### config.mk
export PLATFORM = asap7
export DESIGN_NAME = uart_rx_parity
export DESIGN_NICKNAME = d
export VERILOG_FILES = /design/src/rtl/uart_rx_parity.sv
export SDC_FILE = /design/constraint.sdc
export NUM_CORES = 1
export LEC_CHECK = 0
export BUFFER_PORTS_ARGS = -buffer_cell BUFx2_ASAP7_75t_R
export CORE_MARGIN = 1
export CORE_UTILIZATION = 49
export CORNER = BC
export DETAILED_ROUTE_END_ITERATION = 10
export PLACE_DENSITY = 0.71
export SKIP_CTS_REPAIR_TIMING = 1
export SKIP_LAST_GASP = 1
export SLEW_MARGIN = 40
export SYNTH_ARGS = -nofsm -noshare
export SYNTH_HDL_FRONTEND = slang
export SYNTH_SLANG_ARGS = --single-unit
### constraint.sdc
# times in ps, capacitances in fF
create_clock -name clk -period 190 [get_ports clk]
set_input_delay 57 -clock clk [delete_from_list [all_inputs] [get_ports clk]]
set_output_delay 57 -clock clk [all_outputs]
set_load 2 [all_outputs]
### src/rtl/uart_rx_parity.sv
`default_nettype none
// ============================================================================
// Module   : uart_rx_parity
// Purpose  : 8E1 serial receiver (8 data bits LSB first, even parity, one
//            stop bit). Oversamples rx at CLKS_PER_BIT clocks per bit and
//            delivers each recovered byte with parity and framing status.
// Ports    : clk        - system clock, rising edge
//            rst        - synchronous active-high reset
//            rx         - asynchronous serial line, idle high
//            data       - last received byte, updated with valid
//            valid      - one-cycle pulse per completed frame
//            parity_err - last frame: XOR of data bits and parity bit is 1
//            frame_err  - last frame: stop bit sampled low
// Revision : 1.0 - initial release
// ============================================================================
module uart_rx_parity #(
  parameter int CLKS_PER_BIT = 868
) (
  input  logic       clk,
  input  logic       rst,
  input  logic       rx,
  output logic [7:0] data,
  output logic       valid,
  output logic       parity_err,
  output logic       frame_err
);

  localparam int CNT_W = $clog2(CLKS_PER_BIT);
  localparam logic [CNT_W-1:0] CNT_LAST = CNT_W'(CLKS_PER_BIT - 1);
  localparam logic [CNT_W-1:0] CNT_HALF = CNT_W'(CLKS_PER_BIT / 2 - 1);

  typedef enum logic [2:0] {
    IDLE   = 3'd0,
    START  = 3'd1,
    DATA   = 3'd2,
    PARITY = 3'd3,
    STOP   = 3'd4,
    BREAK  = 3'd5
  } state_t;

  logic [1:0]       sync;
  logic             rxs;
  state_t           state;
  logic [CNT_W-1:0] cnt;
  logic [2:0]       idx;
  logic [7:0]       shreg;
  logic             par_bit;
  logic             stop_bit;
  logic             done;

  // Two-flop synchronizer; resets to the idle (high) line level.
  always_ff @(posedge clk) begin
    if (rst) begin
      sync <= 2'b11;
    end else begin
      sync <= {sync[0], rx};
    end
  end

  assign rxs = sync[1];

  always_ff @(posedge clk) begin
    if (rst) begin
      state      <= IDLE;
      cnt        <= '0;
      idx        <= 3'd0;
      shreg      <= 8'h00;
      par_bit    <= 1'b0;
      stop_bit   <= 1'b1;
      done       <= 1'b0;
      data       <= 8'h00;
      valid      <= 1'b0;
      parity_err <= 1'b0;
      frame_err  <= 1'b0;
    end else begin
      valid <= 1'b0;
      case (state)
        IDLE: begin
          if (!rxs) begin
            state <= START;
            cnt   <= '0;
          end
        end

        // Re-check the line at mid start bit to reject short glitches.
        START: begin
          if (cnt == CNT_HALF) begin
            cnt   <= '0;
            idx   <= 3'd0;
            state <= rxs ? IDLE : DATA;
          end else begin
            cnt <= cnt + 1'b1;
          end
        end

        DATA: begin
          if (cnt == CNT_LAST) begin
            cnt        <= '0;
            shreg[idx] <= rxs;
            if (idx == 3'd7) begin
              state <= PARITY;
            end else begin
              idx <= idx + 3'd1;
            end
          end else begin
            cnt <= cnt + 1'b1;
          end
        end

        PARITY: begin
          if (cnt == CNT_LAST) begin
            cnt     <= '0;
            par_bit <= rxs;
            state   <= STOP;
          end else begin
            cnt <= cnt + 1'b1;
          end
        end

        // The stop bit is sampled first; results are published on the
        // following cycle. A start bit already present on that cycle is
        // taken directly so back-to-back frames are not lost.
        STOP: begin
          if (done) begin
            done       <= 1'b0;
            valid      <= 1'b1;
            data       <= shreg;
            parity_err <= ^{shreg, par_bit};
            frame_err  <= ~stop_bit;
            if (!stop_bit) begin
              state <= BREAK;
            end else if (!rxs) begin
              state <= START;
              cnt   <= '0;
            end else begin
              state <= IDLE;
            end
          end else if (cnt == CNT_LAST) begin
            cnt      <= '0;
            stop_bit <= rxs;
            done     <= 1'b1;
          end else begin
            cnt <= cnt + 1'b1;
          end
        end

        // Line held low after a bad stop bit: wait for it to return high
        // so the low level is not mistaken for a new start bit.
        BREAK: begin
          if (rxs) begin
            state <= IDLE;
          end
        end

        default: begin
          state <= IDLE;
        end
      endcase
    end
  end

endmodule
`default_nettype wire

==> flow_results.org, run 1 <==
** Timing
- After layout, the minimum clock period comes to 208.2 ps.
- Setup repair after global routing could not meet its margin everywhere.
- Number of endpoints with negative hold slack in the final report :: 0
- Hold is met by 28.15 ps.
- Final worst-path setup slack :: -18.19 ps
- Headroom to the max-slew limit came out at 0.8655.
- Pin slew with the least headroom to its limit :: 43.03 ps
- Maximum clock frequency :: 4.803 GHz
- Final Cycle Share :: 1.096
- Pins Over Slew Limit :: 0
- Between clock sinks in the finished design, the worst skew comes to 3.238 ps.
- Setup-failing EPs final :: 22

** Detailed routing
- DRC marker count from the first detailed-route iteration :: 50
- Once detail routing completed, the nets flagged for antenna violations numbered 0.
- Wirelength, routed :: 597 microns
- Dividing the detail-routed via count by the number of cells gives 6.472.
- First drt pass iteration count :: 3
- The detailed router placed 2440 vias in this run.
- In the routed design, unresolved DRC markers number 0.
- Dividing the detail-routed wire length by the instance count gives 1.584 microns.

** Job
- Number of maximum-capacitance constraint violations :: 0

** Logic synthesis
- Netlist area before placement :: 32.59 sq um
- The number of nets in the synthesized netlist is 269.
- Sequential fraction of the synthesis area :: 0.3579
- Predominant post-synthesis flop cell :: DFFHQNx1_ASAP7_75t_R
- Instance count of the mapped netlist :: 266
- Library cells used by synthesis :: 31
- Total of flip-flops plus latches after synthesis :: 40
- The average instance in the mapped netlist occupies 0.1225 sq um.
- For this run, the number of Yosys warnings is 1.
- Counting flops with an async set or reset pin after synthesis yields a share of 0.

** Critical path
- At the worst endpoint, the arrival time is 238 ps.
- STA classifies the critical path endpoint as a flip-flop.
- STA classifies the critical path startpoint as a flip-flop.
- Most frequent cell on the critical path :: OR4x1_ASAP7_75t_R
- Reg2reg start :: cnt[6]$_SDFFE_PP0P_
- Along the worst path, the maximum fanout reaches 4.
- By startpoint and endpoint, the worst setup path is classified as reg2reg.
- Cell breakdown of the critical path :: OR4x1 -> OR4x1 -> OR2x2 -> AO221x1 -> OR4x1 -> AOI21x1
- Tracing the worst setup path back leads to its startpoint at cnt[6]$_SDFFE_PP0P_.
- Critical Path Max Stage Delay :: 48 ps
- The slowest stage of the critical path belongs to the cell DFFHQNx1_ASAP7_75t_R.
- Worst path required time :: 220 ps

** Clock network
- Clock Root Buffer :: BUFx2_ASAP7_75t_R
- TritonCTS built the clock tree.
- Clock tree synthesis inserted a total of 5 buffers.
- Clock transition at the registers of the reported paths :: 28 ps
- CTS H-tree depth :: 2
- CTS sink cnt :: 40
- No sink is reached through more buffers than the 2 on the longest clock path.
- Later-pin clock latency in the skew report :: 40 ps

** Min path
- The tightest min-delay check is of the in2reg type.
- The startpoint identified for the worst hold timing path is rx.

** Global route
- Largest net degree at the start of global routing :: 25
- Across every metal layer, demand over resource in global routing totals 0.07388.
- Total congestion overflow after global routing :: 0
- The first global-routing pass estimated 982 microns of wire.
- The via count of the first global-routing pass was 2281.

** Cells and area
- Post-Route Utilization :: 0.6299
- In the final layout, the share of cells above drive strength 1 is 0.3950.
- Compared with the post-synthesis result, the final layout area differs by 22.60%.
- After the last flow step, the layout net total stands at 321.
- Leaving out fill and tap cells, the most frequent cell in the layout is DFFHQNx1_ASAP7_75t_R.
- Register area :: 11.66 sq um
- Area of the multi-input gates :: 18.21 sq um
- Filler Cells Inserted :: 363
- Top library cells by usage in the layout, fill and taps aside :: DFFHQNx1_ASAP7_75t_R, BUFx3_ASAP7_75t_R, INVx1_ASAP7_75t_R
- The repair_antennas step left the layout with diodes totalling 0.

** Power
- Leakage dissipation :: 29.28 nW
- IR Drop Worst-Case VDD :: 7323 uV
- For this design the ratio of total power to cell area is 19610 nW/um^2.

** Placed design
- Summed over all nets, the half-perimeter wirelength after detailed placement is 452.5 microns.
- Final estimated routing congestion in global placement :: 0.5822
- Buffers added on ports :: 13
- Timing analysis after detailed placement gives a worst setup slack of -19.19 ps.

** Die
- Effective utilization at floorplan :: 0.5138
- The die is 10.15 microns tall.
- The die covers 103.1 sq um.
- Floorplan row count :: 29
- In this run the standard cell core region covers 63.42 sq um.
- Measured along the x axis, the die boundary spans 10.15 microns.
- I/O Pins :: 14

** Outcome
- Failing checks :: setup timing
- The run finished, with violations left.
==> metrics by stage <==
| step | setup TNS (ps) | cells | power (W) | area, sq um |
|---|---|---|---|---|
| 2_1_floorplan | -174.6 | 266 | 0.0004787 | 32.64 |
| 3_3_place_gp | -148.0 | 365 | 0.0005160 | 38.19 |
| 3_5_place_dp | -200.0 | 365 | 0.0005168 | 38.19 |
| 4_1_cts | -181.4 | 373 | 0.0007654 | 39.29 |
| 5_1_grt | -310.4 | 377 | 0.0008034 | 39.95 |
| 6_report | -211.7 | 377 | 0.0007834 | 39.95 |
==> metal layers <==
layer / wire length (microns) / part of all wire / track usage / vias to the layer above
M1: - / - / - / 1031
M2: 252 / 0.42 / 0.1679 / 1300
M3: 296 / 0.50 / 0.1511 / 94
M4: 39 / 0.065 / 0.02216 / 15
M5: 9 / 0.015 / 0.01679 / 0
M6: 0 / 0 / 0 / 0
M7: 0 / 0 / 0 / -
==> report_power, final <==
part / total [W] / internal (W) / switching, W
logic: 0.000194 / 0.000103 / 0.0000909
registers: 0.000331 / 0.000324 / 0.00000673
clock network: 0.000258 / 0.000144 / 0.000114
==> Yosys cell counts, types with 3 or more instances <==
cell                  number  share of area
DFFHQNx1_ASAP7_75t_R      40           0.36
INVx1_ASAP7_75t_R         36          0.048
AO21x1_ASAP7_75t_R        22          0.059
NAND2x1_ASAP7_75t_R       21          0.056
OR3x1_ASAP7_75t_R         18          0.048
OA211x2_ASAP7_75t_R       13          0.047
AND4x1_ASAP7_75t_R        11          0.034
BUFx2_ASAP7_75t_R         11          0.025
NOR2x1_ASAP7_75t_R        11          0.030
OA21x2_ASAP7_75t_R        11          0.034
AND3x1_ASAP7_75t_R         9          0.024
OR2x2_ASAP7_75t_R          7          0.019
XNOR2x2_ASAP7_75t_R        7          0.034
AND2x2_ASAP7_75t_R         6          0.016
AND5x1_ASAP7_75t_R         6          0.021
OR4x1_ASAP7_75t_R          6          0.019
AO21x2_ASAP7_75t_R         4          0.013
OAI21x1_ASAP7_75t_R        4          0.014
AOI21x1_ASAP7_75t_R        3          0.011
NOR3x1_ASAP7_75t_R         3          0.015
OA22x2_ASAP7_75t_R         3          0.013
==> final timing paths <==
| check | slack [ps] | to | cells after the start |
|---|---|---|---|
| setup / recovery | -18 | idx[1]$_SDFFE_PP0P_ | 6 |
| hold / removal | 28 | sync[0]$_SDFF_PP1_ | 2 |
| setup reg to reg | -18 | idx[1]$_SDFFE_PP0P_ | 6 |
| hold reg to reg | 32 | sync[1]$_SDFF_PP1_ | 1 |
==> sequential cells by signal, indices dropped and copies added, names as in the netlist <==
name	cells
cnt	10
data	8
shreg	8
idx	3
state	3
sync	2
done	1
frame_err	1
par_bit	1
parity_err	1
stop_bit	1
valid	1
==> area by class of cell <==
class,count,share of cell area
clock inverters,1,0.001825
multi-input cells,175,0.4558
clock buffers,7,0.02591
well taps,58,0.04234
repair buffers,60,0.1412
inverters,36,0.04088
flip-flops and latches,40,0.2920
==> logic make-up after synthesis <==
group / share of synthesized area
compound gates: 0.2282
flops: 0.3579
simple gates: 0.2864
buf+inv: 0.08814
xor+xnor: 0.03937
==> worst max-delay path, delay by kind of cell (launching register included) <==
kind / cells / cell delay (ps)
AO/OA/AOI/OAI: 2 / 35
AND/OR/NAND/NOR: 4 / 113
flip-flops: 1 / 48
Note: power is estimated with default switching activity, not from simulation.
==> run 2, diff against run 1 <==
- PLACE_DENSITY: 0.71 -> 0.68
- clock period: 190 -> 250 ps (I/O delays scaled with it)
==> flow_results.org, run 2 (synthesis gave the netlist of run 1 again) <==
** Critical path
- Setup crit start kind :: flip-flop (unchanged)
- The worst endpoint required time is 278 ps (was 220 ps).
- Setup crit end :: par_bit$_SDFFE_PP0P_ (was idx[1]$_SDFFE_PP0P_)
- Type of the setup path with the least slack :: reg2reg (unchanged)
- CP max-delay cell :: DFFHQNx1_ASAP7_75t_R (unchanged)
- Critical path capture point type :: flip-flop (unchanged)
- The start point of the critical path is cnt[5]$_SDFFE_PP0P_ (was cnt[6]$_SDFFE_PP0P_).
- Gate family responsible for the most delay along the worst path :: simple AND/OR/NAND/NOR gates (unchanged)
- The maximum fanout along the worst path is 9 (was 4).
- The setup slack on the worst flop-to-flop path is 24 ps (was -18 ps).
- The arrival time of the worst setup path was 255 ps (was 238 ps).
- Cell breakdown of the critical path: OR2x2 -> OR5x1 -> OA21x2 -> OR3x1 -> OR4x1 -> AOI211x1 (was OR4x1 -> OR4x1 -> OR2x2 -> AO221x1 -> OR4x1 -> AOI21x1).
- Critical path depth :: 6 (unchanged)
- Cell count of the worst reg-to-reg path :: 6 (unchanged)
- Reg2reg start :: cnt[5]$_SDFFE_PP0P_ (was cnt[6]$_SDFFE_PP0P_)
- The delay of the slowest critical-path stage came to 53 ps (was 48 ps).
- Endpoint of the lowest-slack register-to-register path :: par_bit$_SDFFE_PP0P_ (was idx[1]$_SDFFE_PP0P_)
- Count of buffer and inverter cells on the critical path :: 0 (unchanged)

** Timing
- The headroom to the max-slew limit was 0.8283 (was 0.8655).
- The slew at the pin closest to its max-slew limit came to 54.96 ps (was 43.03 ps).
- Final Cycle Share :: 0.9049 (was 1.096)
- The max-slew violation count was 0 (unchanged).
- The final critical delay including setup and external delays is 226.2 ps (was 208.2 ps).
- Unrepaired setup endpoints after global routing: no (was yes).
- Maximum clock frequency :: 4.420 GHz (was 4.803 GHz)
- Largest clock skew in the final design :: 4.498 ps (was 3.238 ps)
- Setup-failing EPs final :: 0 (was 22)
- The sum of negative setup slack came to 0 ps (was -211.7 ps).
- The final-report hold violation count was 0 (unchanged).

** Die
- Area of the core :: 63.42 sq um (unchanged)
- Chip Width :: 10.15 microns (unchanged)
- The die height was 10.15 microns (unchanged).
- The cell row count came to 29 (unchanged).
- The count of boundary I/O pins is 14 (unchanged).
- Die area :: 103.1 sq um (unchanged)
- Effective utilization at floorplan :: 0.5138 (unchanged)

** Power
- Power Density :: 15380 nW/um^2 (was 19610 nW/um^2)
- IR Drop Worst-Case VDD :: 4393 uV (was 7323 uV)
- Leakage dissipation :: 23.79 nW (was 29.28 nW)

** Min path
- Hold wc startpoint :: sync[0]$_SDFF_PP1_ (was rx)
- Hold Crit Depth :: 1 (was 2)
- The worst hold-check path type is reg2reg (was in2reg).

** Job
- Number of maximum-capacitance constraint violations :: 0 (unchanged)

** Placed design
- The placer's final routability congestion estimate was 0.5634 (was 0.5822).
- The area after detailed placement came to 34.89 sq um (was 38.19 sq um).
- Detail Placement HPWL :: 414.8 microns (was 452.5 microns)
- The number of input and output port buffers inserted came to 13 (unchanged).

** Cells and area
- Largest registers in the final layout: cnt x10, data x8, shreg x8 (unchanged).
- Nets :: 285 (was 321)
- Most frequent standard cell in the layout excluding fill and tap cells :: DFFHQNx1_ASAP7_75t_R (unchanged)
- The share of final-layout standard cells stronger than drive strength 1 was 0.2968 (was 0.3950).
- Post-Route Utilization :: 0.5676 (was 0.6299)
- Area Growth Syn to Fin :: 10.47% (was 22.60%)
- The number of fill cells in the layout came to 356 (was 363).
- The register with the most flip-flops is cnt (unchanged).
- The post-route standard cell area excluding fillers came to 36.00 sq um (was 39.95 sq um).
- Top library cells by usage in the layout, fill and taps aside: DFFHQNx1_ASAP7_75t_R, INVx1_ASAP7_75t_R, AO21x1_ASAP7_75t_R (was DFFHQNx1_ASAP7_75t_R, BUFx3_ASAP7_75t_R, INVx1_ASAP7_75t_R).
- The number of flip-flops under the largest register name came to 10 (unchanged).
- Diode insertion count for antenna repair :: 0 (unchanged)

** Global route
- The global-route congestion overflow total came to 0 (unchanged).
- The maximum number of pins on one net before global-route repair is 25 (unchanged).
- Number of global-route vias before repair :: 2090 (was 2281)
- The total routing resource utilization after global routing was 0.07155 (was 0.07388).
- First-pass GRT wire length :: 943 microns (was 982 microns)

** Clock network
- Clock Root Buffer :: BUFx2_ASAP7_75t_R (unchanged)
- The clock edge transition at the registers on the reported setup and hold paths came to 31 ps (was 28 ps).
- The clock sink count came to 40 (unchanged).
- The CTS H-tree depth is 2 (unchanged).
- The number of clock buffers inserted by TritonCTS was 5 (unchanged).
- The TritonCTS clock tree is built (unchanged).
- The clock latency reported for the late side of the worst-skew pair is 42 ps (was 40 ps).
- The largest buffer count on any clock path was 2 (unchanged).

** Detailed routing
- The detailed-route wire length per cell is 1.636 microns (was 1.584 microns).
- The number of nets with antenna violations after routing came to 0 (unchanged).
- The number of remaining DRC errors was 0 (unchanged).
- The detailed-routed wire length on M4 is 35 microns (was 39 microns).
- Routed vias/inst :: 6.856 (was 6.472)
- Wire length the detailed router placed on M2 :: 242 microns (was 252 microns)
- Wirelength, routed :: 558 microns (was 597 microns)
- The routed length on M3 came to 269 microns (was 296 microns).
- The total via count after detailed routing came to 2338 (was 2440).
- The initial detailed-routing violation count came to 48 (was 50).
- The iteration count of the initial detailed-routing pass came to 3 (unchanged).

** Outcome
- Status: finished, final reports clean (was finished with violations).
## run 2: cell count changes in the layout (fill, tap and decap cells not counted), sizes merged
cell,change
BUF,-36
## run 2: stage by stage
step           instances  setup slack [ps]  hold WS, ps  total power [W]
3_3_place_gp         333             33.76        30.61        0.0003645
3_5_place_dp         333             30.91        31.16        0.0003646
4_1_cts              341             27.24        31.98        0.0005543
6_report             341             23.78        31.65        0.0005538
5_1_grt              341             20.54        32.95        0.0005687
2_1_floorplan        266             36.43        30.38        0.0003614
## run 2: worst reg2reg max path: stages, from the launching register on
cell and delay [ps]:
DFFHQNx1_ASAP7_75t_R 53, OR2x2_ASAP7_75t_R 26, OR5x1_ASAP7_75t_R 33, OA21x2_ASAP7_75t_R 28, OR3x1_ASAP7_75t_R 29, OR4x1_ASAP7_75t_R 33, AOI211x1_ASAP7_75t_R 11
## run 2: layer usage
layer,vias up,track usage,share of wire
M4,14,0.02216,0.063
M1,960,-,-
M6,0,0,0
M5,0,0.01931,0.020
M7,-,0,0
M3,90,0.1350,0.48
M2,1274,0.1727,0.43
## run 2: cell type report
class	instances	area [sq um]	share of cell area
clock inverters	1	0.07290	0.002025
inverters	36	1.575	0.04374
repair buffers	24	1.910	0.05306
well taps	58	1.691	0.04698
clock buffers	7	1.035	0.02876
multi-input cells	175	18.05	0.5014
flip-flops and latches	40	11.66	0.3240
## run 2: worst min path at each step
stage,end,slack (ps)
6_report,sync[1]$_SDFF_PP1_,32
5_1_grt,sync[1]$_SDFF_PP1_,33
4_1_cts,sync[1]$_SDFF_PP1_,32
3_5_place_dp,sync[1]$_SDFF_PP1_,31
3_3_place_gp,sync[1]$_SDFF_PP1_,31
2_1_floorplan,sync[1]$_SDFF_PP1_,30
## run 2: power by group
| part | internal (W) | total [W] | switching [W] | leakage [nW] |
|---|---|---|---|---|
| combinational | 0.0000464 | 0.000106 | 0.0000592 | 16.3 |
| sequential | 0.000246 | 0.000250 | 0.00000347 | 6.50 |
| clock | 0.000110 | 0.000198 | 0.0000883 | 0.951 |
==> run 3, diff against run 2 <==
- PLACE_DENSITY: 0.68 -> 0.76
==> flow_results.org, run 3 (synthesis gave the netlist of run 1 again) <==
** Outcome
- Status :: finished, final reports clean (unchanged)

** Critical path
- Critical path capture point type :: flip-flop (unchanged)
- The combined buffer and inverter count along the critical path was 0 (unchanged).
- CP max FO :: 9 (unchanged)
- The kind of start point of the critical path was a flip-flop (unchanged).
- The arrival time of the worst setup path was 255 ps (about the same).
- The kind of critical path was reg2reg (unchanged).
- The launching point of the worst reg2reg path is cnt[5]$_SDFFE_PP0P_ (unchanged).
- Cell breakdown of the critical path :: OR2x2 -> OR5x1 -> OA21x2 -> OR3x1 -> OR4x1 -> AOI211x1 (unchanged)
- The setup slack on the worst flop-to-flop path is 24 ps (about the same).
- The worst endpoint required time is 278 ps (about the same).
- The worst-case reg-to-reg path depth was 6 (unchanged).
- CP max-delay cell :: DFFHQNx1_ASAP7_75t_R (unchanged)
- The family with the most delay on the worst path was simple AND/OR/NAND/NOR gates (unchanged).
- Critical Path Max Stage Delay :: 53 ps (about the same)
- Endpoint of the lowest-slack register-to-register path :: par_bit$_SDFFE_PP0P_ (unchanged)

** Clock network
- CTS sink cnt :: 40 (unchanged)
- The CTS H-tree depth was 2 (unchanged).
- Clock Root Buffer :: BUFx2_ASAP7_75t_R (unchanged)
- The TritonCTS clock tree is built (unchanged).
- Number of buffers created by CTS :: 5 (unchanged)
- Clock transition at the registers of the reported paths :: 30 ps (was 31 ps)
- Clock tree buffer depth :: 2 (unchanged)
- The clock latency reported for the late side of the worst-skew pair is 41 ps (was 42 ps).

** Power
- The switching portion of total power came to 0.2713 (was 0.2727).
- The fraction of power consumed by combinational cells came to 0.192 (was 0.191).
- The worst-case vdd ir drop is 3410 uV (was 4393 uV).
- The static leakage power was 23.58 nW (was 23.79 nW).
- Switching power summed over all nets :: 0.0001499 W (was 0.0001510 W)
- Internal power :: 0.0004026 W (was 0.0004028 W)
- The clock network power share came to 0.357 (was 0.358).
- Flop pwr share :: 0.452 (was 0.451)
- The total design power is 0.0005525 W (was 0.0005538 W).
- The power per standard cell area was 15400 nW/um^2 (was 15380 nW/um^2).

** Global route
- First-pass GRT wire length :: 897 microns (was 943 microns)
- Global-route total usage across every layer :: 0.06687 (was 0.07155)
- The maximum number of pins on one net before global-route repair is 25 (unchanged).
- Total congestion overflow after global routing :: 0 (unchanged)
- Number of global-route vias before repair :: 2097 (was 2090)

** Cells and area
- Diode insertion count for antenna repair :: 0 (unchanged)
- Non-filler instance count after layout :: 339 (was 341)
- Top library cells by usage in the layout, fill and taps aside: DFFHQNx1_ASAP7_75t_R, INVx1_ASAP7_75t_R, AO21x1_ASAP7_75t_R (unchanged).
- Largest registers in the final layout :: cnt x10, data x8, shreg x8 (unchanged)
- Flip-flop count of the largest register, all copies and words added :: 10 (unchanged)
- The share of the core filled with cells in the final layout is 0.5657 (was 0.5676).
- Nets :: 283 (was 285)
- The area overhead of the layout relative to synthesis came to 10.11% (was 10.47%).
- The number of fill cells in the layout came to 323 (was 356).
- Register with the most flip-flops :: cnt (unchanged)
- Register area :: 11.66 sq um (unchanged)
- The footprint of the multi-input gates came to 18.05 sq um (unchanged).
- Fraction of final layout cells sized beyond drive strength 1 :: 0.2918 (was 0.2968)
- The most common library cell in the layout ignoring fill and taps is DFFHQNx1_ASAP7_75t_R (unchanged).

** Timing
- Pins Over Slew Limit :: 0 (unchanged)
- Final Cycle Share :: 0.9057 (was 0.9049)
- Final critical delay including setup and external delays :: 226.4 ps (was 226.2 ps)
- Pin slew with the least headroom to its limit :: 69.75 ps (was 54.96 ps)
- Unrepaired setup endpoints after global routing: no (unchanged).
- Setup-failing EPs final :: 0 (unchanged)
- The headroom to the max-slew limit came to 0.7820 (was 0.8283).
- Number of endpoints with negative hold slack in the final report :: 0 (unchanged)
- Accumulated negative setup slack :: 0 ps (unchanged)
- Largest clock skew in the final design :: 3.910 ps (was 4.498 ps)
- Final worst-path setup slack :: 23.58 ps (was 23.78 ps)
- Maximum clock frequency :: 4.417 GHz (was 4.420 GHz)

** Detailed routing
- The detailed-route wire length per cell came to 1.540 microns (was 1.636 microns).
- Number of vias in the routed layout :: 2260 (was 2338)
- Routed M4 length :: 38 microns (was 35 microns)
- The wire length after detailed routing was 522 microns (was 558 microns).
- Detail Route M3 WL :: 258 microns (was 269 microns)
- The iteration count of the initial detailed-routing pass came to 4 (was 3).
- The detailed-route vias per instance is 6.667 (was 6.856).
- The M2 routed wirelength after detailed routing is 215 microns (was 242 microns).
- The number of nets with antenna violations after routing is 0 (unchanged).
- DRC marker count from the first detailed-route iteration :: 63 (was 48)
- Number of remaining DRC errors :: 0 (unchanged)

** Placed design
- Placed insts :: 331 (was 333)
- The placer's final routability congestion estimate was 0.5382 (was 0.5634).
- The number of input and output port buffers inserted was 13 (unchanged).
- The pre-CTS setup slack was 31.09 ps (was 30.91 ps).
- Detail Placement HPWL :: 391.3 microns (was 414.8 microns)

** Job
- The max-cap violation count was 0 (unchanged).

** Die
- The count of boundary I/O pins was 14 (unchanged).
- The die height came to 10.15 microns (unchanged).
- Die area :: 103.1 sq um (unchanged)
- The effective utilization at floorplan came to 0.5138 (unchanged).
- Chip Width :: 10.15 microns (unchanged)
- The standard cell core area was 63.42 sq um (unchanged).
- Floorplan row count :: 29 (unchanged)

** Min path
- The destination of the worst hold path was sync[1]$_SDFF_PP1_ (unchanged).
- The startpoint of the most critical hold path is sync[0]$_SDFF_PP1_ (unchanged).
- The worst hold-check path type was reg2reg (unchanged).
- Hold Crit Depth :: 1 (unchanged)
## run 3: cell count changes in the layout (fill, tap and decap cells not counted)
cell / delta
BUFx6f_ASAP7_75t_R: +1
BUFx3_ASAP7_75t_R: -3
## run 3: layer usage
metal / GRT usage / vias to the layer above / part of all wire
M7: 0 / - / 0
M6: 0 / 0 / 0
M5: 0.01763 / 0 / 0.017
M4: 0.02176 / 14 / 0.073
M3: 0.1313 / 84 / 0.49
M2: 0.1549 / 1206 / 0.41
M1: - / 956 / -
## run 3: area by class of cell
class,instances,area share
clock buffers,7,0.02885
multi-input cells,175,0.5030
flip-flops and latches,40,0.3251
inverters,36,0.04388
well taps,58,0.04714
repair buffers,22,0.04998
clock inverters,1,0.002032
## run 3: worst reg2reg max path, stage by stage (launching register included)
cell and delay (ps):
DFFHQNx1_ASAP7_75t_R 53, OR2x2_ASAP7_75t_R 25, OR5x1_ASAP7_75t_R 33, OA21x2_ASAP7_75t_R 28
OR3x1_ASAP7_75t_R 30, OR4x1_ASAP7_75t_R 34, AOI211x1_ASAP7_75t_R 12
## run 3: how the worst max path moves through the flow
| stage | startpoint | to | slack (ps) | cells after the start |
|---|---|---|---|---|
| 4_1_cts | cnt[5]$_SDFFE_PP0P_ | par_bit$_SDFFE_PP0P_ | 24 | 6 |
| 2_1_floorplan | cnt[5]$_SDFFE_PP0P_ | cnt[6]$_SDFFE_PP0P_ | 36 | 8 |
| 5_1_grt | cnt[5]$_SDFFE_PP0P_ | par_bit$_SDFFE_PP0P_ | 18 | 6 |
| 6_report | cnt[5]$_SDFFE_PP0P_ | par_bit$_SDFFE_PP0P_ | 24 | 6 |
| 3_3_place_gp | cnt[5]$_SDFFE_PP0P_ | cnt[2]$_SDFFE_PP0P_ | 35 | 6 |
| 3_5_place_dp | cnt[5]$_SDFFE_PP0P_ | cnt[2]$_SDFFE_PP0P_ | 31 | 6 |
## run 3: power by group through the flow
stage	clock network, W	logic (W)	registers [W]
finish	0.000197	0.000106	0.000250
global route	0.000207	0.000110	0.000250
CTS	0.000199	0.000105	0.000250
detailed placement	0	0.000105	0.000259
global placement	0	0.000104	0.000259
floorplan	0	0.000103	0.000258
## run 3: metrics by stage
| stage | cell area (sq um) | hold slack [ps] |
|---|---|---|
| 5_1_grt | 35.88 | 32.56 |
| 2_1_floorplan | 32.59 | 30.38 |
| 4_1_cts | 35.88 | 31.62 |
| 3_3_place_gp | 34.77 | 30.45 |
| 3_5_place_dp | 34.77 | 30.61 |
| 6_report | 35.88 | 31.38 |
